`src/rtl/video_timing_fetch.sv`:
```
// video_timing_fetch
// Pixel-clock video timing generator with frame-buffer read-address generation
// and Bayer mosaicing of the returned pixel data.
//
// A free-running x/y raster counter feeds a registered timing stage that
// issues one read request per active pixel (rd_en/rd_addr). The sync, DE and
// pixel-parity information travel down a control pipeline that is RD_LAT
// stages deep, so they sit beside the memory data when that data is sampled.
// One more register applies the mosaic and drives the outputs, which keeps
// sync, DE and RGB exactly aligned.
//
// Ports:
//   clk_low              pixel clock
//   reset                asynchronous active-low reset
//   en                   run enable; low clears everything synchronously
//   mode[2:0]            0 passthrough, 1 RGGB, 2 GRBG, 3 GBRG, 4 BGGR, 5-7 black
//   rd_en, rd_addr       pixel read request and address to pixel memory
//   pix_r/g/b            memory read data, sampled RD_LAT cycles after rd_en
//   out_r/g/b            mosaiced pixel, zero outside active video
//   out_hsync/out_vsync  syncs, active level HS_POL / VS_POL
//   out_de               active video
//   frame_start          one-cycle pulse on the first DE of a frame
//   line_start           one-cycle pulse on the first DE of each line
module video_timing_fetch #(
  parameter int   H_ACTIVE    = 640,
  parameter int   H_FP        = 16,
  parameter int   H_SYNC      = 96,
  parameter int   H_BP        = 48,
  parameter int   V_ACTIVE    = 480,
  parameter int   V_FP        = 10,
  parameter int   V_SYNC      = 2,
  parameter int   V_BP        = 33,
  parameter logic HS_POL      = 1'b0,
  parameter logic VS_POL      = 1'b0,
  parameter int   DATA_W      = 8,
  parameter int   ADDR_W      = 21,
  parameter int   ADDR_BASE   = 0,
  parameter int   LINE_STRIDE = H_ACTIVE,
  parameter int   RD_LAT      = 2
) (
  input  logic              clk_low,
  input  logic              reset,
  input  logic              en,
  input  logic [2:0]        mode,
  output logic              rd_en,
  output logic [ADDR_W-1:0] rd_addr,
  input  logic [DATA_W-1:0] pix_r,
  input  logic [DATA_W-1:0] pix_g,
  input  logic [DATA_W-1:0] pix_b,
  output logic [DATA_W-1:0] out_r,
  output logic [DATA_W-1:0] out_g,
  output logic [DATA_W-1:0] out_b,
  output logic              out_hsync,
  output logic              out_vsync,
  output logic              out_de,
  output logic              frame_start,
  output logic              line_start
);

  localparam int H_TOT = H_ACTIVE + H_FP + H_SYNC + H_BP;
  localparam int V_TOT = V_ACTIVE + V_FP + V_SYNC + V_BP;

  // One spare count so every boundary up to and including H_TOT/V_TOT fits.
  localparam int XW = $clog2(H_TOT + 1);
  localparam int YW = $clog2(V_TOT + 1);

  localparam logic [XW-1:0] X_LAST = XW'(H_TOT - 1);
  localparam logic [XW-1:0] X_ACT  = XW'(H_ACTIVE);
  localparam logic [XW-1:0] X_HS0  = XW'(H_ACTIVE + H_FP);
  localparam logic [XW-1:0] X_HS1  = XW'(H_ACTIVE + H_FP + H_SYNC);

  localparam logic [YW-1:0] Y_LAST = YW'(V_TOT - 1);
  localparam logic [YW-1:0] Y_ACT  = YW'(V_ACTIVE);
  localparam logic [YW-1:0] Y_VS0  = YW'(V_ACTIVE + V_FP);
  localparam logic [YW-1:0] Y_VS1  = YW'(V_ACTIVE + V_FP + V_SYNC);

  localparam logic [ADDR_W-1:0] BASE   = ADDR_W'(ADDR_BASE);
  localparam logic [ADDR_W-1:0] STRIDE = ADDR_W'(LINE_STRIDE);

  localparam logic [1:0] CH_R    = 2'd0;
  localparam logic [1:0] CH_G    = 2'd1;
  localparam logic [1:0] CH_B    = 2'd2;
  localparam logic [1:0] CH_NONE = 2'd3;

  // Everything the output stage needs to know about one request. hs/vs are
  // "active" flags; polarity is applied only at the pins so that an all-zero
  // pipeline means inactive syncs.
  typedef struct packed {
    logic       de;
    logic       hs;
    logic       vs;
    logic       fs;
    logic       ls;
    logic       y0;
    logic       x0;
    logic [2:0] pat;
  } ctl_t;

  // ---------------------------------------------------------------------------
  // State
  // ---------------------------------------------------------------------------
  logic [XW-1:0]     x_q, x_d;
  logic [YW-1:0]     y_q, y_d;
  logic [ADDR_W-1:0] line_base_q, line_base_d;
  logic [ADDR_W-1:0] rd_addr_q, rd_addr_d;
  logic [2:0]        mode_lat_q, mode_lat_d;

  // pipe_q[0] is the timing stage (drives rd_en); pipe_q[RD_LAT] lines up
  // with the sampled memory data in pix_*_q.
  ctl_t [RD_LAT:0]   pipe_q, pipe_d;

  logic [DATA_W-1:0] pix_r_q, pix_r_d;
  logic [DATA_W-1:0] pix_g_q, pix_g_d;
  logic [DATA_W-1:0] pix_b_q, pix_b_d;

  logic [DATA_W-1:0] out_r_q, out_r_d;
  logic [DATA_W-1:0] out_g_q, out_g_d;
  logic [DATA_W-1:0] out_b_q, out_b_d;
  logic              out_hs_q, out_hs_d;
  logic              out_vs_q, out_vs_d;
  logic              out_de_q, out_de_d;
  logic              frame_start_q, frame_start_d;
  logic              line_start_q, line_start_d;

  // ---------------------------------------------------------------------------
  // Raster counters, address generation, timing stage
  // ---------------------------------------------------------------------------
  logic       x_last;
  logic       y_last;
  logic       active;
  logic       at_origin;
  logic [2:0] mode_sel;
  ctl_t       tim;

  always_comb begin
    x_last    = (x_q == X_LAST);
    y_last    = (y_q == Y_LAST);
    active    = (x_q < X_ACT) && (y_q < Y_ACT);
    at_origin = (x_q == '0) && (y_q == '0);
    // The pixel at the frame origin already uses the newly captured mode.
    mode_sel  = at_origin ? mode : mode_lat_q;

    tim       = '0;
    tim.de    = active;
    tim.hs    = (x_q >= X_HS0) && (x_q < X_HS1);
    tim.vs    = (y_q >= Y_VS0) && (y_q < Y_VS1);
    tim.fs    = active && at_origin;
    tim.ls    = active && (x_q == '0);
    tim.y0    = y_q[0];
    tim.x0    = x_q[0];
    tim.pat   = mode_sel;

    x_d         = x_q;
    y_d         = y_q;
    line_base_d = line_base_q;
    rd_addr_d   = rd_addr_q;
    mode_lat_d  = mode_lat_q;
    pipe_d      = pipe_q;
    pix_r_d     = pix_r_q;
    pix_g_d     = pix_g_q;
    pix_b_d     = pix_b_q;

    if (en) begin
      x_d = x_last ? '0 : x_q + 1'b1;
      if (x_last) begin
        y_d = y_last ? '0 : y_q + 1'b1;
        // line_base always refers to the line the counters are on.
        if (y_last) begin
          line_base_d = BASE;
        end else if (y_q < Y_ACT) begin
          line_base_d = line_base_q + STRIDE;
        end
      end
      if (active) begin
        rd_addr_d = line_base_q + ADDR_W'(x_q);
      end
      mode_lat_d = mode_sel;
      pipe_d     = {pipe_q[RD_LAT-1:0], tim};
      pix_r_d    = pix_r;
      pix_g_d    = pix_g;
      pix_b_d    = pix_b;
    end else begin
      // Synchronous clear: same state as reset, pipeline flushed.
      x_d         = '0;
      y_d         = '0;
      line_base_d = BASE;
      rd_addr_d   = '0;
      mode_lat_d  = '0;
      pipe_d      = '0;
      pix_r_d     = '0;
      pix_g_d     = '0;
      pix_b_d     = '0;
    end
  end

  // ---------------------------------------------------------------------------
  // Mosaic and output stage
  // ---------------------------------------------------------------------------
  ctl_t       o_ctl;
  logic [1:0] ch;

  always_comb begin
    o_ctl = pipe_q[RD_LAT];

    ch = CH_NONE;
    unique case (o_ctl.pat)
      3'd1: begin // RGGB
        unique case ({o_ctl.y0, o_ctl.x0})
          2'b00:   ch = CH_R;
          2'b11:   ch = CH_B;
          default: ch = CH_G;
        endcase
      end
      3'd2: begin // GRBG
        unique case ({o_ctl.y0, o_ctl.x0})
          2'b01:   ch = CH_R;
          2'b10:   ch = CH_B;
          default: ch = CH_G;
        endcase
      end
      3'd3: begin // GBRG
        unique case ({o_ctl.y0, o_ctl.x0})
          2'b01:   ch = CH_B;
          2'b10:   ch = CH_R;
          default: ch = CH_G;
        endcase
      end
      3'd4: begin // BGGR
        unique case ({o_ctl.y0, o_ctl.x0})
          2'b00:   ch = CH_B;
          2'b11:   ch = CH_R;
          default: ch = CH_G;
        endcase
      end
      default: ch = CH_NONE;
    endcase

    out_r_d       = '0;
    out_g_d       = '0;
    out_b_d       = '0;
    out_de_d      = 1'b0;
    out_hs_d      = 1'b0;
    out_vs_d      = 1'b0;
    frame_start_d = 1'b0;
    line_start_d  = 1'b0;

    if (en) begin
      out_de_d      = o_ctl.de;
      out_hs_d      = o_ctl.hs;
      out_vs_d      = o_ctl.vs;
      frame_start_d = o_ctl.de && o_ctl.fs;
      line_start_d  = o_ctl.de && o_ctl.ls;
      if (o_ctl.de) begin
        if (o_ctl.pat == 3'd0) begin
          out_r_d = pix_r_q;
          out_g_d = pix_g_q;
          out_b_d = pix_b_q;
        end else begin
          if (ch == CH_R) out_r_d = pix_r_q;
          if (ch == CH_G) out_g_d = pix_g_q;
          if (ch == CH_B) out_b_d = pix_b_q;
        end
      end
    end
  end

  // ---------------------------------------------------------------------------
  // Registers
  // ---------------------------------------------------------------------------
  always_ff @(posedge clk_low or negedge reset) begin
    if (!reset) begin
      x_q           <= '0;
      y_q           <= '0;
      line_base_q   <= BASE;
      rd_addr_q     <= '0;
      mode_lat_q    <= '0;
      pipe_q        <= '0;
      pix_r_q       <= '0;
      pix_g_q       <= '0;
      pix_b_q       <= '0;
      out_r_q       <= '0;
      out_g_q       <= '0;
      out_b_q       <= '0;
      out_hs_q      <= 1'b0;
      out_vs_q      <= 1'b0;
      out_de_q      <= 1'b0;
      frame_start_q <= 1'b0;
      line_start_q  <= 1'b0;
    end else begin
      x_q           <= x_d;
      y_q           <= y_d;
      line_base_q   <= line_base_d;
      rd_addr_q     <= rd_addr_d;
      mode_lat_q    <= mode_lat_d;
      pipe_q        <= pipe_d;
      pix_r_q       <= pix_r_d;
      pix_g_q       <= pix_g_d;
      pix_b_q       <= pix_b_d;
      out_r_q       <= out_r_d;
      out_g_q       <= out_g_d;
      out_b_q       <= out_b_d;
      out_hs_q      <= out_hs_d;
      out_vs_q      <= out_vs_d;
      out_de_q      <= out_de_d;
      frame_start_q <= frame_start_d;
      line_start_q  <= line_start_d;
    end
  end

  assign rd_en       = pipe_q[0].de;
  assign rd_addr     = rd_addr_q;
  assign out_r       = out_r_q;
  assign out_g       = out_g_q;
  assign out_b       = out_b_q;
  assign out_hsync   = out_hs_q ? HS_POL : ~HS_POL;
  assign out_vsync   = out_vs_q ? VS_POL : ~VS_POL;
  assign out_de      = out_de_q;
  assign frame_start = frame_start_q;
  assign line_start  = line_start_q;

endmodule
```
`config.mk`:
```
export PLATFORM = ihp-sg13g2
export DESIGN_NAME = video_timing_fetch
export DESIGN_NICKNAME = d
export VERILOG_FILES = /design/src/rtl/video_timing_fetch.sv
export SDC_FILE = /design/constraint.sdc
export NUM_CORES = 1
export LEC_CHECK = 0
export BUFFER_PORTS_ARGS = -buffer_cell sg13g2_buf_1
export CAP_MARGIN = 30
export CORE_ASPECT_RATIO = 2
export CORE_MARGIN = 18
export CORE_UTILIZATION = 40
export CTS_BUF_LIST = sg13g2_buf_16
export CTS_CLUSTER_SIZE = 8
export DETAILED_ROUTE_END_ITERATION = 6
export SLEW_MARGIN = 20
export SYNTH_ARGS = -nofsm -noshare
export SYNTH_HDL_FRONTEND = slang
export SYNTH_SLANG_ARGS = --single-unit
```
`constraint.sdc`:
```
create_clock -name clk_low -period 2.87 [get_ports clk_low]
set_input_delay 0.1435 -clock clk_low [delete_from_list [all_inputs] [get_ports clk_low]]
set_output_delay 0.1435 -clock clk_low [all_outputs]
set_load 0.01 [all_outputs]
```
Word-level counts from Yosys, hierarchy flattened

Cells that the tools add are included.

Register bits after elaboration: 148
Output and inout bits: 51
Word-level logic and storage cells: 119

Add/sub/neg operators: 4
$lt $le $gt $ge: 6
Equal/unequal tests: 14
Muxes and demuxes: 41
Reductions and logical operators: 14

Operators with widths:

| cell                                                                           | count |
|---|---|
| 21-bit 2-to-1 mux                                                              | 6 |
| 8-bit 2-to-1 mux                                                               | 15 |
| 10-bit 2-to-1 mux                                                              | 5 |
| 30-bit 2-to-1 mux                                                              | 1 |
| 21-bit by 10-bit adder with 21-bit output                                      | 1 |
| 21-bit by 10-bit adder with 21-bit output (second input constant)              | 1 |
| 10-bit by 1-bit adder with 10-bit output (second input constant)               | 2 |
| 10-bit equality test (second input constant)                                   | 2 |
| 10-bit zero test                                                               | 2 |
| 10-bit less-than comparator (second input constant)                            | 2 |
| 10-bit by 9-bit less-than comparator with 1-bit output (second input constant) | 2 |
| 2-bit case mux with 2 select lines                                             | 4 |
| 10-bit >= comparator (second input constant)                                   | 1 |
| 10-bit by 9-bit >= comparator with 1-bit output (second input constant)        | 1 |
| 1-bit logical AND                                                              | 8 |
| 2-bit case mux with 4 select lines                                             | 1 |
| 1-bit 2-to-1 mux                                                               | 7 |
| 2-bit equality test (second input constant)                                    | 3 |
| 3-bit by 2-bit equality test with 1-bit output (second input constant)         | 2 |
| 3-bit 2-to-1 mux                                                               | 2 |
| 2-bit by 1-bit equality test with 1-bit output (second input constant)         | 2 |
| 2-bit zero test                                                                | 2 |
| 2-bit by 1-bit != test with 1-bit output (second input constant)               | 2 |
| 3-bit by 1-bit equality test with 1-bit output (second input constant)         | 1 |
| 4 further kinds                                                                | 4 |

Logic depth before layout (Yosys ltp)

Word-level depth: 8
Depth in mapped cells: 9

Worst setup path after synthesis

No wires, ideal clock.

Path kind: register to register
From: reg x_q[1]
To: reg y_q[6]
Library setup time: 0.120 ns
Data arrival time: 1.120 ns
Required time: 2.750 ns
Path slack: 1.630 ns
Stages on the path, launching flop included: 9
Path buffers: 3
Period minus slack after synthesis: 1.240 ns
Cells stage by stage: dfrbpq_1 > buf_8 > nand4_1 > buf_4 > nor4_2 > buf_8 > nand3_1 > xor2_1 > nor2_2

Word-level cells in the longest chain between the ends: 2

Ends and longest elaborated chain:

| what                                               | RTL line | text |
|---|---|---|
| start, declared                                    | 102      | `logic [XW-1:0] x_q, x_d;` |
| start signal, assigned                             | 272      | `x_q <= '0;` |
| start signal, assigned                             | 290      | `x_q <= x_d;` |
| 10-bit equality test                               | 136      | `x_last = (x_q == X_LAST);` |
| 2-bit by 1-bit != test with 1-bit output (no line) | --       |  |
| end signal, assigned                               | 291      | `y_q <= y_d;` |
| end, declared                                      | 103      | `logic [YW-1:0] y_q, y_d;` |

No other way between the ends.
A chain may end at the register's enable or synchronous reset.

Worst setup path in the final report

From: reg x_q[0]
To: reg line_base_q[16]

Word-level cells in the longest chain between the ends: 3

Ends and longest elaborated chain:

| what                                               | RTL line | text |
|---|---|---|
| 10-bit equality test                               | 136      |  |
| 2-bit by 1-bit != test with 1-bit output (no line) | --       |  |
| 2-bit AND reduction (no line)                      | --       |  |
| end signal, assigned                               | 292      | `line_base_q <= line_base_d;` |
| end, declared                                      | 104      | `logic [ADDR_W-1:0] line_base_q, line_base_d;` |

No other way between the ends.

==> qor.yml <==
run_status:
  status: "finished, violations left"
  violations: "max-fanout violations"
logic_synthesis:
  synth.largest_area_cell: "dfrbpq_1"
  synthesis.area_um2: 10840
  ys_warn_count: 1
  avgSynthCellArea_um2: 19.36
  synth_flop_cell: "dfrbpq_1"
  synth.top_cell.area_share_pct: 62.37
  synth_cell_type_count: 35
  syn_nets: 590
  synthTopCellsByArea: "dfrbpq_1 (62%), and2_1 (6.7%), o21ai_1 (3.0%), a21oi_1 (2.4%), nand2_1 (2.4%)"
  ys_seq_area_share_pct: 62.37
  synth_cells: 560
  synth.ff_latch_count: 138
setup_path:
  rr_worst_depth: 6
  path_max_fanout: 8
  path_cells: "nand4_1 > nor4_2 > buf_1 > nor2_2 > or3_1 > a21oi_1"
  crit_family: "simple AND/OR/NAND/NOR gates"
  slowest_delay_ns: 0.41
  critPathBufInv: 1
  critPathLaunchType: "register"
  cp.required_ns: 3.01
  cp_num_cells: 6
  critical_path_class: "reg -> reg"
  slowest_stage: "nor4_2"
  endpoint_kind: "register"
  worstPathArrival_ns: 1.87
placement:
  dp_hpwl_um: 14210
  placed_area_um2: 11230
  dp_cells: 639
  port_buffers: 80
  place_congestion: 0.5443
floorplanning:
  n_tap_cell: 0
  rows: 61
  die_height_um: 268.8
  core_um2: 26780
  dieArea_um2: 40970
  pin_count: 81
  die_w_um: 152.4
  start_util_pct: 40.47
timing:
  fin_crit_ns: 1.724
  tightest_slew_ns: 0.4023
  drv_fanout: 1
  fin_crit_sh_pct: 60.05
  whs_ns: 0.02121
  rsz0062_at_grt: "false"
  clock.fmax_mhz: 580.2
  hold_violations: 0
  fin_skew_ns: 0.007246
  report.final.slew_viol_count: 0
  maxSlewHeadroom_pct: 83.96
  finalSetupTns_ns: 0
  finalSetupViolCount: 0
clock_network:
  cts_setup_buffers: 0
  path_clk_slew_ns: 0.02
  numCtsBuffers: 49
  cts_root_buf: "buf_16"
  insertion_delay_ns: 0.28
  htreeDepth: 5
  postCtsResizedCells: 0
  cts_sinks: 138
  cts_tree: "built"
  cts_buffer_depth: 3
global_routing:
  grt_max_degree: 17
  grt_pass1_wl_um: 30600
  grt_use_total_pct: 6.559
  antenna_found_initial: 0
  grt_overflow: 0
  grt_pass1_vias: 4324
detailed_routing:
  ant_nets: 0
  wl_metal3_um: 7135
  via_per_inst: 6.121
  via_count: 4346
  dr_wl_metal4_um: 768
  wl_per_cell_um: 27.30
  drt_iter0_drc: 249
  wl_metal2_um: 11470
  totalWireLength_um: 19380
  drc: 0
  first_pass_iters: 4
final_layout:
  antenna_cells: 0
  syn_to_final_growth_pct: 26.45
  finalNonFillerCells: 710
  final_area_um2: 13710
  nets: 732
  drive_gt1_share_pct: 8.169
power:
  powerDensity_nw_per_um2: 445.3
  p_sw_share_pct: 14.99
  power.ir.vdd_worst_v: 0.007824
  p_leak_nw: 933.8
  comb_power_share_pct: 2.0
  switchingPower_mw: 0.9147
  internal_power_mw: 5.187
  p_seq_share_pct: 43.8
  power_mw: 6.103
  clkPwrFrac_pct: 54.2
worst_hold_path:
  hold_class: "in -> reg"
  whs_path_depth: 2
run:
  drv_cap: 0
synth_stat cells (5+ instances only):
cell        n
buf_2      11
nor3_1      9
inv_1      23
xor2_1     17
nand2_1    36
and2_1     80
a21oi_1    29
nor4_1      8
dfrbpq_1  138
buf_1      28
o21ai_1    36
nor2_1     33
a22oi_1    11
nand4_1    17
nor2b_1     5
xnor2_1    14
nand3_1    19
buf_8       8
layer usage:
metal | global-route usage [%] | vias up | part of all wire (%)
Metal5 | 0 | - | 0.041
Metal4 | 0.09986 | 2 | 4.0
Metal3 | 8.325 | 135 | 37
Metal2 | 19.17 | 1956 | 59
Metal1 | - | 2253 | -
power groups by stage:
stage | clock network [mW] | logic, mW | registers, mW
global placement | 0 | 0.109 | 2.69
floorplan | 0 | 0.0602 | 2.69
CTS | 3.34 | 0.123 | 2.68
detailed placement | 0 | 0.112 | 2.69
finish | 3.31 | 0.122 | 2.68
global route | 3.42 | 0.136 | 2.68
worst paths after layout:
path                                       from  slack, ns                          end
setup / recovery               x_q[0]$_DFF_PN0_       1.15  line_base_q[16]$_DFFE_PN0P_
hold / removal                         pix_b[6]       0.02         pix_b_q[6]$_DFF_PN0_
setup reg to reg               x_q[0]$_DFF_PN0_       1.15  line_base_q[16]$_DFFE_PN0P_
hold reg to reg            pix_r_q[4]$_DFF_PN0_       0.25           out_r[4]$_DFF_PN0_
max in group asynchronous                 reset       1.91      rd_addr[12]$_DFFE_PN0P_
min in group asynchronous                 reset       0.20           o_ctl[6]$_DFF_PN0_
cell families (layout without fill, tap and decap cells):
kind of cell              Yosys count  after routing  synth area share, %
buffers and inverters              75            225                6.294
AOI/OAI and AO/OA                  79             79                6.910
and+or+nand+nor                   233            233                19.60
DFF                               138            138                62.37
xor gates and xnor gates           31             31                4.151
muxes                               4              4               0.6696
sequential cells by signal, indices dropped and copies added (netlist names), 8 cells and up:
register / cells
out_r: 8
rd_addr: 21
o_ctl: 10
pix_r_q: 8
line_base_q: 14
y_q: 10
out_b: 8
out_g: 8
pipe_q: 18
pix_b_q: 8
x_q: 10
pix_g_q: 8
area by class of cell:
class                      count  area [um^2]
clock inverter                10        54.43
fill                        1419        13080
clock buffer                  49         2223
sequential                   138         6760
multi-input combinational    347         3397
timing repair buffer         142         1139
inverter                      24        132.5
cells in the final DEF, fill, tap and decap left out, drive strengths merged:
cell type / n
nand2b: 3
and2: 80
nor2b: 6
nand3b: 2
nand4: 17
and4: 3
buf: 179
and3: 4
dlygate4sd3: 12
a21oi: 29
nand3: 19
or4: 2
a21o: 2
nor4: 9
inv: 34
o21ai: 36
a221oi: 1
xnor2: 14
dfrbpq: 138
mux2: 4
or2: 2
a22oi: 11
nand2: 36
nor2: 37
nor3: 9
xor2: 17
or3: 4
metrics by stage:
step | util [%] | setup WS (ns)
finish | 51.17 | 1.146
detailed placement | 41.94 | 1.159
CTS | 51.11 | 1.145
global route | 51.17 | 0.9998
floorplan | - | 1.630
global placement | 41.94 | 1.231
what timing repair did:
item                                   CTS  global route
setup endpoints to repair                0             0
hold buffers                            11             1
endpoints found under the hold margin   11             1
Note: power is estimated with default switching activity, not from simulation.
